**src/rtl/collatz_host_driver.sv**
```systemverilog
// Host-side master for the Collatz compute tile's byte-wide I/O protocol.
// Accepts a BITS-wide start value on a valid/ready command port, writes it into the tile one
// byte per cycle, pulses start, waits for the tile's compute phase to begin and end, reads back
// orbit length and the upper 16 bits of the path record, and returns them on a valid/ready
// result port.
//
// Ports:
//   clk, reset          clock; synchronous active-high reset (shared with the tile)
//   cmd_valid/ready     command handshake; cmd_value is the start value
//   res_valid/ready     result handshake; res_orbit_len, res_path_record, res_timeout
//   dev_ui_in           tile ui_in (write data)
//   dev_uio_in          tile uio_in: [7] write, [6] start, [5] path select, [4:0] address
//   dev_uo_out          tile uo_out (registered read data)
//   dev_uio_out         tile uio_out (unused)
//   dev_uio_oe          tile uio_oe; [7] high while the tile computes
module collatz_host_driver #(
  parameter int unsigned BITS           = 144,
  parameter int unsigned NBYTES         = BITS / 8,
  parameter int unsigned TIMEOUT_CYCLES = 131071
) (
  input  logic            clk,
  input  logic            reset,
  input  logic            cmd_valid,
  output logic            cmd_ready,
  input  logic [BITS-1:0] cmd_value,
  output logic            res_valid,
  input  logic            res_ready,
  output logic [15:0]     res_orbit_len,
  output logic [15:0]     res_path_record,
  output logic            res_timeout,
  output logic [7:0]      dev_ui_in,
  output logic [7:0]      dev_uio_in,
  input  logic [7:0]      dev_uo_out,
  input  logic [7:0]      dev_uio_out,
  input  logic [7:0]      dev_uio_oe
);

  localparam logic [2:0] StIdle     = 3'd0;
  localparam logic [2:0] StWrite    = 3'd1;
  localparam logic [2:0] StStart    = 3'd2;
  localparam logic [2:0] StWaitBusy = 3'd3;
  localparam logic [2:0] StWaitDone = 3'd4;
  localparam logic [2:0] StRead     = 3'd5;
  localparam logic [2:0] StResult   = 3'd6;

  localparam logic [4:0]  LastByte   = 5'(NBYTES - 1);
  localparam logic [4:0]  LastRead   = 5'd7;
  localparam logic [16:0] TimeoutCnt = 17'(TIMEOUT_CYCLES);

  logic [2:0]      state_q, state_d;
  logic [BITS-1:0] value_q, value_d;
  logic [4:0]      idx_q, idx_d;
  logic [16:0]     cnt_q, cnt_d;
  logic [15:0]     orbit_q, orbit_d;
  logic [15:0]     path_q, path_d;
  logic            timeout_q, timeout_d;

  // READ step: idx_q[2:1] selects which byte, idx_q[0] is SETUP (0) or SAMPLE (1).
  logic [1:0] rd_sel;
  logic       rd_sample;
  logic [7:0] rd_addr;

  assign rd_sel    = idx_q[2:1];
  assign rd_sample = idx_q[0];
  // Byte order: orbit low, orbit high, path low, path high.
  assign rd_addr   = {2'b00, rd_sel[1], 4'b0000, rd_sel[0]};

  logic unused_dev;
  assign unused_dev = ^{dev_uio_out, dev_uio_oe[6:0]};

  always_comb begin
    state_d   = state_q;
    value_d   = value_q;
    idx_d     = idx_q;
    cnt_d     = cnt_q;
    orbit_d   = orbit_q;
    path_d    = path_q;
    timeout_d = timeout_q;
    case (state_q)
      StIdle: begin
        if (cmd_valid) begin
          value_d   = cmd_value;
          idx_d     = '0;
          timeout_d = 1'b0;
          state_d   = StWrite;
        end
      end
      StWrite: begin
        // Shift so the byte being written is always value_q[7:0].
        value_d = value_q >> 8;
        idx_d   = idx_q + 5'd1;
        if (idx_q == LastByte) begin
          state_d = StStart;
        end
      end
      StStart: begin
        cnt_d   = '0;
        state_d = StWaitBusy;
      end
      StWaitBusy: begin
        if (dev_uio_oe[7]) begin
          cnt_d   = '0;
          state_d = StWaitDone;
        end else if (cnt_q == TimeoutCnt) begin
          timeout_d = 1'b1;
          orbit_d   = '0;
          path_d    = '0;
          state_d   = StResult;
        end else begin
          cnt_d = cnt_q + 17'd1;
        end
      end
      StWaitDone: begin
        if (!dev_uio_oe[7]) begin
          idx_d   = '0;
          state_d = StRead;
        end else if (cnt_q == TimeoutCnt) begin
          timeout_d = 1'b1;
          orbit_d   = '0;
          path_d    = '0;
          state_d   = StResult;
        end else begin
          cnt_d = cnt_q + 17'd1;
        end
      end
      StRead: begin
        idx_d = idx_q + 5'd1;
        if (rd_sample) begin
          unique case (rd_sel)
            2'd0: orbit_d[7:0]  = dev_uo_out;
            2'd1: orbit_d[15:8] = dev_uo_out;
            2'd2: path_d[7:0]   = dev_uo_out;
            2'd3: path_d[15:8]  = dev_uo_out;
          endcase
        end
        if (idx_q == LastRead) begin
          state_d = StResult;
        end
      end
      StResult: begin
        if (res_ready) begin
          state_d = StIdle;
        end
      end
      default: state_d = StIdle;
    endcase
  end

  always_ff @(posedge clk) begin
    if (reset) begin
      state_q   <= StIdle;
      value_q   <= '0;
      idx_q     <= '0;
      cnt_q     <= '0;
      orbit_q   <= '0;
      path_q    <= '0;
      timeout_q <= 1'b0;
    end else begin
      state_q   <= state_d;
      value_q   <= value_d;
      idx_q     <= idx_d;
      cnt_q     <= cnt_d;
      orbit_q   <= orbit_d;
      path_q    <= path_d;
      timeout_q <= timeout_d;
    end
  end

  // Pin drive is decoded from state so write and start can never overlap.
  always_comb begin
    dev_ui_in  = '0;
    dev_uio_in = '0;
    case (state_q)
      StWrite: begin
        dev_ui_in  = value_q[7:0];
        dev_uio_in = {3'b100, idx_q};
      end
      StStart: dev_uio_in = 8'h40;
      StRead:  dev_uio_in = rd_addr;
      default: ;
    endcase
  end

  assign cmd_ready       = (state_q == StIdle);
  assign res_valid       = (state_q == StResult);
  assign res_orbit_len   = orbit_q;
  assign res_path_record = path_q;
  assign res_timeout     = timeout_q;

endmodule

```
**config.mk**
```make
export PLATFORM = asap7
export DESIGN_NAME = collatz_host_driver
export DESIGN_NICKNAME = d
export VERILOG_FILES = /design/src/rtl/collatz_host_driver.sv
export SDC_FILE = /design/constraint.sdc
export NUM_CORES = 1
export LEC_CHECK = 0
export ABC_CLOCK_PERIOD_IN_PS = 548
export BUFFER_PORTS_ARGS = -buffer_cell BUFx2_ASAP7_75t_R
export CORE_MARGIN = 1
export CORE_UTILIZATION = 56
export CORNER = WC
export CTS_CLUSTER_DIAMETER = 40
export DETAILED_ROUTE_END_ITERATION = 8
export GPL_TIMING_DRIVEN = 0
export PLACE_DENSITY = 0.85
export SYNTH_ARGS = -nofsm -noshare
export SYNTH_HDL_FRONTEND = slang
export SYNTH_SLANG_ARGS = --single-unit
export TNS_END_PERCENT = 1
```
**constraint.sdc**
```tcl
# times in ps, capacitances in fF
create_clock -name clk -period 548 [get_ports clk]
set_input_delay 82.2 -clock clk [delete_from_list [all_inputs] [get_ports clk]]
set_output_delay 82.2 -clock clk [all_outputs]
set_load 1 [all_outputs]
```
==> key figures, run 1 <==
STA
  – Final setup fails: 0
  – Worst hold slack: 10.8 ps
  – Max-slew violations: 0
  – RSZ-0062 raised after global routing: yes
  – Tcrit/Tclk final: 99.1%
  – Min Clock Period, post-route: 543 ps
  – Slew headroom: 64.6%
  – Hold Fails Final Rpt: 0
  – Highest clock rate: 1840 MHz
  – Worst Tran Pin Value: 113 ps
  – Final Skew: 11.0 ps

Synthesis
  – Syn_area_per_cell: 0.126 sq um
  – Post-synthesis cell count: 1160
  – Top post-synthesis cells by count: DFFHQNx1, INVx1, OA21x2, AND3x1, AO32x1
  – Area of the mapped netlist: 146 sq um
  – Synthesized Nets: 1332
  – Synth async-reset ratio: 0%
  – Post-synth top flop: DFFHQNx1
  – Area contributors post-synth: DFFHQNx1, AO32x1, OA21x2, AND3x1, INVx1
  – Synth top area share: 40.4%
  – Most common cell in the synthesized netlist: DFFHQNx1
  – Synth warn: 1
  – Yosys cell types: 42
  – Sequential cell area fraction in the yosys report: 40.4%
  – Leading area contributor after synthesis: DFFHQNx1
  – Yosys reg bits: 202

Critical path
  – Worst Path Arrival: 461 ps
  – CP max-delay cell: DFFHQNx1
  – Worst reg2reg path depth: 8
  – WP buf/inv: 4
  – Worst path most repeated cell: BUFx2
  – Worst reg2reg setup slack: 18 ps
  – CP Launch Type: flop
  – CP peak stage delay: 91 ps
  – WS Path Type: reg -> out
  – Max Fanout on Critical Path: 10
  – Critical path's top delay family: buffers and inverters
  – Sequence of cells on the critical path: BUFx3, BUFx6f, AND2x2, OA211x2, BUFx2, BUFx2
  – Crit path required time: 466 ps
  – CP Capture Type: primary output
  – Worst R2R End: value_q[134]
  – FF-to-FF Start: state_q[1]

Detailed routing
  – Antenna viol nets, final: 0
  – Vias/cell: 7.64
  – WL/cell: 2.18 um
  – Routed WL: 3.42 mm
  – Vias after detailed routing: 12000
  – TritonRoute pass-1 iters: 5
  – Initial DRC Count: 326
  – DRC: 0

Placement
  – Dpl cells: 1484
  – Placed Area: 164 sq um
  – PortBufs: 206
  – HPWL after DPL: 2.52 mm
  – Gpl congestion: 0.571

Die
  – Rows: 59
  – Starting Density: 56.9%
  – Die Ht: 18.1 um
  – I/O pin cnt: 223
  – Chip width: 18.1 um
  – Core area: 256 sq um
  – Die ar.: 329 sq um

Layout
  – Fraction of layout cells with a size suffix above 1: 43.0%
  – Fin area: 175 sq um
  – Fillers: 1271
  – N_diodes: 0
  – Sequential cell area: 58.9 sq um
  – Post-route insts no fill: 1570
  – Footprint of the multi-input gates: 68.8 sq um
  – Final nets: 1608
  – Area delta synth->final: 19.7%

GRT
  – GRT Util Overall: 11.9%
  – Largest net degree at the start of global routing: 20
  – First-pass GRT wire length: 5.19 mm
  – Grt total ovfl: 0
  – Vias in the first global route: 10900

Clocking
  – Htree depth: 1
  – Latest clock arrival within the worst-skew pair: 141 ps
  – Clock Sink Count: 202
  – Root Buffer: BUFx4
  – CTS Buf Count: 25
  – CTS tree: done
  – CTS max path bufs: 3
  – Reg clk slew, reported paths: 24 ps

Power
  – Power per cell area: 6860 nW/um^2
  – Total power: 1.20 mW
  – Max IR drop VDD: 3.00 mV
  – LEAKAGE: 2230 nW

Worst hold path
  – Hold Path Class: in -> reg
  – Worst hold endpoint: value_q[42]
  – HP Start: cmd_value[42]
  – Worst hold path stage count: 3

Run
  – Max_cap viols: 0

Outcome
  – Status: finished, final reports clean
[cell usage in the layout, fill, tap and decap left out, types with 14 or more instances in the layout]
cell type and instances:
BUFx2 349, DFFHQNx1 202, INVx1 189, OA21x2 124
AO32x1 117, AND3x1 116, AOI21x1 35, NOR2x1 33
AO221x1 33, OAI22x1 26, BUFx3 22, BUFx8 22
AND2x2 20, NAND2x1 20, OR2x2 16, OR3x1 14
[worst register-to-register path, stage by stage, from the launching register on]
cell      delay, ps
DFFHQNx1         90
INVx2            37
OR3x2            85
INVx5            38
BUFx2            38
BUFx2            63
BUFx2            67
AO32x1           53
OA21x2           36
[cell type report]
type	count	share of cell area (%)
clock buffers	42	3.41
clock inverters	1	0.0417
multi-input cells	637	39.4
well taps	118	1.97
inverters	194	4.96
flip-flops and latches	202	33.7
repair buffers	254	10.8
plain buffers	122	5.76
[how the worst max path moves through the flow]
stage / startpoint / end / slack, ps / cells after the start
after floorplan: state_q[1] / dev_ui_in[0] / 107 / 5
after global placement: state_q[1] / dev_ui_in[1] / 12 / 6
after detailed placement: state_q[1] / dev_ui_in[1] / 15 / 6
after CTS: state_q[2] / dev_ui_in[1] / -16 / 6
after global routing: state_q[1] / dev_ui_in[0] / -14 / 5
final: state_q[1] / dev_uio_in[0] / 5 / 6
[power by group]
part / internal, mW / leakage, nW / switching [mW] / total (mW)
sequential: 0.455 / 535 / 0.0286 / 0.484
combinational: 0.199 / 1580 / 0.238 / 0.438
clock: 0.155 / 108 / 0.121 / 0.276
total: 0.809 / 2230 / 0.387 / 1.20
[timing repair]
action,in CTS,in global routing
setup buffers,3,5
setup endpoints to repair,15,15
hold buffers,32,8
pin swaps,0,3
resized for setup,20,26
endpoints found under the hold margin,33,8
[kinds of logic after synthesis]
family	synth area share (%)
compound gates	30.9
xor+xnor	0.220
buf+inv	12.7
flops	40.4
simple gates	15.8
[routing by layer]
layer  track usage [%]  vias up  wire [um]
M7                   0        -          0
M6                   0        0          3
M5                3.06        5        159
M4                3.78      161        432
M3                24.4      961       1660
M2                26.9     6226       1170
M1                   -     4637          -
[sequential cells by signal, summed over array words and instances, names as in the netlist]
register and cells:
value_q 144, idx_q 5, cnt_q 17, res_path_record 16, res_orbit_len 16, state_q 3
res_timeout 1
[per-stage QoR]
stage	TNS [ps]	util [%]	setup slack (ps)
3_3_place_gp	0	64.1	12.3
4_1_cts	-82.0	67.6	-15.8
2_1_floorplan	0	-	107
6_report	0	68.2	4.93
3_5_place_dp	0	64.1	14.6
5_1_grt	-99.6	68.2	-13.6
Note: power is estimated with default switching activity, not from simulation.
==> inputs of run 2 (changes only) <==
--- a/config.mk
+++ b/config.mk
@@ -8,12 +8,13 @@
 export ABC_CLOCK_PERIOD_IN_PS = 548
 export BUFFER_PORTS_ARGS = -buffer_cell BUFx2_ASAP7_75t_R
 export CORE_MARGIN = 1
-export CORE_UTILIZATION = 56
+export CORE_UTILIZATION = 50
 export CORNER = WC
 export CTS_CLUSTER_DIAMETER = 40
 export DETAILED_ROUTE_END_ITERATION = 8
 export GPL_TIMING_DRIVEN = 0
-export PLACE_DENSITY = 0.85
+export MAX_ROUTING_LAYER = M5
+export PLACE_DENSITY = 0.77
 export SYNTH_ARGS = -nofsm -noshare
 export SYNTH_HDL_FRONTEND = slang
 export SYNTH_SLANG_ARGS = --single-unit
==> key figures, run 2 (synthesized netlist as in run 1, its figures left out) <==
Outcome
  – Status: finished, final reports clean

Placement
  – Gpl congestion: 0.625
  – Placed Area: 165 sq um
  – PortBufs: 206
  – Dpl cells: 1490
  – Place WS: 14.7 ps
  – HPWL after DPL: 2.56 mm

Layout
  – Footprint of the multi-input gates: 68.7 sq um
  – Commonest non-fill, non-tap cell in the layout: BUFx2
  – Top flop regs: value_q (144), cnt_q (17)
  – Post-route insts no fill: 1587
  – Final nets: 1618
  – Max FFs per register: 144
  – Sequential cell area: 58.9 sq um
  – Most frequent cells in the layout: BUFx2, DFFHQNx1, INVx1
  – Area delta synth->final: 20.5%
  – Fraction of layout cells with a size suffix above 1: 43.2%
  – Fillers: 1539
  – Largest Register: value_q
  – N_diodes: 0
  – Fin area: 176 sq um

GRT
  – GRT Util Overall: 14.5%
  – First-pass GRT wire length: 5.34 mm
  – Vias in the first global route: 10900
  – Largest net degree at the start of global routing: 29
  – Grt total ovfl: 0

Critical path
  – Worst reg2reg setup slack: 31 ps
  – Crit path required time: 466 ps
  – Launch point of the worst path: state_q[2]
  – Setup crit end: dev_uio_in[2]
  – CP Capture Type: primary output
  – WS Path Type: reg -> out
  – Worst R2R End: cnt_q[12]
  – CP Launch Type: flop
  – Max Fanout on Critical Path: 8
  – FF-to-FF Start: state_q[1]
  – Worst reg2reg path depth: 10
  – Worst Path Arrival: 455 ps

Run
  – Max_cap viols: 0

STA
  – Final setup fails: 0
  – Min Clock Period, post-route: 537 ps
  – Final worst setup slack: 10.9 ps
  – Highest clock rate: 1860 MHz
  – Hold Fails Final Rpt: 0
  – Tcrit/Tclk final: 98.0%
  – Final Skew: 10.9 ps
  – Worst Tran Pin Value: 111 ps
  – Max-slew violations: 0
  – Slew headroom: 65.4%
  – RSZ-0062 raised after global routing: yes

Detailed routing
  – Vias/cell: 7.53
  – DRC: 0
  – Vias after detailed routing: 11900
  – Routed WL: 3.44 mm
  – WL/cell: 2.17 um
  – Initial DRC Count: 393
  – Antenna viol nets, final: 0
  – TritonRoute pass-1 iters: 5

Die
  – Core area: 285 sq um
  – Die Ht: 19.1 um
  – Die ar.: 364 sq um
  – Rows: 62
  – Chip width: 19.1 um
  – I/O pin cnt: 223
  – Starting Density: 51.3%

Clocking
  – Latest clock arrival within the worst-skew pair: 142 ps
  – CTS tree: done
  – Root Buffer: BUFx4
  – Clock Sink Count: 202
  – CTS max path bufs: 3
  – Htree depth: 1
  – Reg clk slew, reported paths: 23 ps
  – CTS Buf Count: 26

Power
  – Power per cell area: 6910 nW/um^2
  – LEAKAGE: 2240 nW
  – Total power: 1.22 mW
  – Max IR drop VDD: 2.67 mV

Worst hold path
  – HP Start: cmd_value[9]
  – Hold Path Class: in -> reg
==> run 2: cell count changes in the layout (fill, tap and decap cells not counted), moves of 2 or more <==
cell / before / now
BUFx2: 349 / 365
BUFx3: 22 / 16
BUFx6f: 11 / 13
AND3x2: 2 / 0
BUFx10: 2 / 0
BUFx8: 22 / 24
AND3x1: 116 / 118
==> run 2: repair_timing <==
action	4_1_cts	5_1_grt
endpoints found under the setup margin	15	14
hold buffers	35	4
endpoints found under the hold margin	36	4
pin swaps	1	1
gates resized for setup	24	13
setup buffers	5	12
==> run 2: worst max-delay path, cell delays in order, from the launching register on <==
cell and delay, ps:
DFFHQNx1 80, BUFx6f 36, INVx6 16, OR3x2 67
INVx3 24, BUFx12f 30, AND2x4 30, BUFx6f 22
==> run 2: final cells by class <==
cell class,count,area share [%]
buffer,123,5.83
clock buffer,45,3.66
inverter,194,4.91
multi-input combinational,637,39.1
sequential,202,33.5
tap,124,2.06
timing repair buffer,262,11.0
==> run 2: worst min-delay path by stage <==
stage,to,slack [ps],cells past startpoint
after floorplan,res_orbit_len[10],74,1
after global placement,value_q[16],76,1
after detailed placement,res_orbit_len[14],77,1
after CTS,value_q[28],0.5,4
after global routing,value_q[9],0.2,4
final,value_q[9],8,4
==> run 2: routing by layer <==
layer  GRT usage [%]  routed length (um)
M2              26.2                1260
M7                 -                   0
M5              3.24                 163
M6                 -                   0
M4              3.22                 418
M3              21.5                1600
==> run 2: stage by stage <==
step / TNS, ps / util, % / hold WS, ps
finish: 0 / 61.8 / 7.79
global route: -66.8 / 61.8 / 0.184
CTS: -39.8 / 61.2 / 0.542
detailed placement: 0 / 57.8 / 76.8
global placement: 0 / 57.8 / 76.4
floorplan: 0 / - / 74.2
==> run 2: where the power goes <==
group	total (mW)	internal, mW	leakage [nW]	switching, mW
clock network	0.289	0.168	116	0.120
registers	0.484	0.455	535	0.0280
logic	0.444	0.204	1590	0.238
total	1.22	0.827	2240	0.387
==> inputs of run 3 (changes only) <==
--- a/config.mk
+++ b/config.mk
@@ -10,11 +10,13 @@
 export CORE_MARGIN = 1
 export CORE_UTILIZATION = 50
 export CORNER = WC
+export CTS_BUF_LIST = BUFx16f_ASAP7_75t_R
 export CTS_CLUSTER_DIAMETER = 40
 export DETAILED_ROUTE_END_ITERATION = 8
 export GPL_TIMING_DRIVEN = 0
 export MAX_ROUTING_LAYER = M5
 export PLACE_DENSITY = 0.77
+export SETUP_SLACK_MARGIN = 5.0
 export SYNTH_ARGS = -nofsm -noshare
 export SYNTH_HDL_FRONTEND = slang
 export SYNTH_SLANG_ARGS = --single-unit
==> key figures, run 3 (synthesized netlist as in run 1, its figures left out) <==
Critical path
  – Worst reg2reg path depth: 7
  – Worst R2R End: value_q[123]
  – Sequence of cells on the critical path: BUFx6f, INVx3, OR3x2, INVx4, BUFx12f, AND2x2, BUFx2
  – Crit path required time: 466 ps
  – CP peak stage delay: 79 ps
  – CP Capture Type: primary output
  – CP Launch Type: flop
  – Max Fanout on Critical Path: 19
  – Worst Path Arrival: 440 ps
  – WP buf/inv: 5
  – WS Path Type: reg -> out
  – Worst reg2reg setup slack: 78 ps
  – CP max-delay cell: DFFHQNx1
  – FF-to-FF Start: state_q[1]
  – Critical path's top delay family: buffers and inverters

Layout
  – Commonest non-fill, non-tap cell in the layout: BUFx2
  – Max FFs per register: 144
  – Top flop regs: value_q (144), cnt_q (17)
  – Area delta synth->final: 16.5%
  – Fraction of layout cells with a size suffix above 1: 39.9%
  – Most frequent cells in the layout: BUFx2, DFFHQNx1, INVx1
  – Final nets: 1552
  – N_diodes: 0
  – Final Core Density: 59.7%
  – Largest Register: value_q

Clocking
  – Clock Sink Count: 202
  – CTS max path bufs: 3
  – Htree depth: 1
  – CTS tree: done
  – CTS Buf Count: 13
  – Hold bufs inserted after CTS: 0
  – Latest clock arrival within the worst-skew pair: 94 ps
  – Reg clk slew, reported paths: 21 ps
  – Root Buffer: BUFx16f

STA
  – RSZ-0062 raised after global routing: no
  – Min Clock Period, post-route: 522 ps
  – Max-slew violations: 0
  – Tcrit/Tclk final: 95.3%
  – Final worst setup slack: 25.6 ps
  – Final setup fails: 0
  – Worst Tran Pin Value: 109 ps
  – Highest clock rate: 1910 MHz
  – Hold Fails Final Rpt: 0
  – Final Skew: 8.69 ps
  – Slew headroom: 66.0%

Detailed routing
  – Antenna viol nets, final: 0
  – Vias after detailed routing: 11600
  – Routed WL: 3.36 mm
  – Vias/cell: 7.67
  – DRC: 0
  – Initial DRC Count: 454
  – WL/cell: 2.22 um
  – TritonRoute pass-1 iters: 4

Power
  – Max IR drop VDD: 3.39 mV
  – Power per cell area: 6930 nW/um^2
  – LEAKAGE: 2150 nW

Die
  – Die Ht: 19.1 um
  – Die ar.: 364 sq um
  – Core area: 285 sq um
  – Chip width: 19.1 um
  – Rows: 62
  – I/O pin cnt: 223
  – Starting Density: 51.3%

Worst hold path
  – Hold Path Class: in -> reg
  – Worst hold endpoint: res_orbit_len[13]
  – Worst hold path stage count: 3
  – HP Start: dev_uo_out[5]

GRT
  – Largest net degree at the start of global routing: 24
  – First-pass GRT wire length: 5.23 mm
  – GRT Util Overall: 14.2%
  – Grt total ovfl: 0
  – Vias in the first global route: 10600

Placement
  – Place WS: 14.7 ps
  – PortBufs: 206
  – Gpl congestion: 0.625
  – HPWL after DPL: 2.56 mm

Run
  – Max_cap viols: 0

Outcome
  – Status: finished, final reports clean
[run 3: how the worst max path moves through the flow]
stage                    start       endpoint  slack (ps)  cells after the start
CTS                 state_q[2]   dev_ui_in[3]          -3                      6
global placement    state_q[1]  dev_uio_in[2]          14                      7
floorplan           state_q[1]   dev_ui_in[0]         107                      5
finish              state_q[2]  dev_uio_in[2]          26                      7
detailed placement  state_q[1]   dev_ui_in[3]          15                      6
global route        state_q[2]  dev_uio_in[2]          11                      7
[run 3: tightest hold or removal path: cells and delay by family]
kind                   cells  cell delay [ps]
AOI/OAI and AO/OA          1               16
and+or+nand+nor            1               23
buffers and inverters      1               26
[run 3: report_power, final]
group          internal (mW)  switching [mW]
clock                  0.142           0.123
sequential             0.455          0.0281
combinational          0.193           0.234
[run 3: routing by layer]
layer / wire length (um) / up-vias / share of wire (%) / GRT usage (%)
M6: 0 / 0 / 0 / -
M1: - / 4516 / - / -
M2: 1270 / 6115 / 38 / 25.7
M4: 386 / 140 / 11 / 3.68
M3: 1560 / 823 / 47 / 21.0
M5: 141 / 0 / 4.2 / 2.72
M7: 0 / - / 0 / -
[run 3: layout make-up]
class                      count  area, sq um
inverter                     194         8.60
sequential                   202         58.9
fill                        1548          115
timing repair buffer         208         15.2
buffer                       124         10.2
tap                          124         3.62
clock buffer                  14         4.49
multi-input combinational    637         68.5
clock inverter                 8        0.569
[run 3: repair_timing]
action / CTS / global route
resized for setup: 6 / 7
pin swaps: 0 / 1
endpoints found under the setup margin: 14 / 13
setup buffers: 2 / 0
[run 3: through the flow]
| stage | cells | hold slack, ps | instance area [sq um] | TNS (ps) | total power [mW] |
|---|---|---|---|---|---|
| floorplan | 1160 | 74.2 | 146 | 0 | 0.841 |
| global placement | 1490 | 76.4 | 165 | 0 | 0.914 |
| detailed placement | 1490 | 76.8 | 165 | 0 | 0.916 |
| CTS | 1511 | 31.3 | 170 | -9.78 | 1.17 |
| global route | 1511 | 33.7 | 170 | 0 | 1.21 |
| finish | 1511 | 34.7 | 170 | 0 | 1.18 |
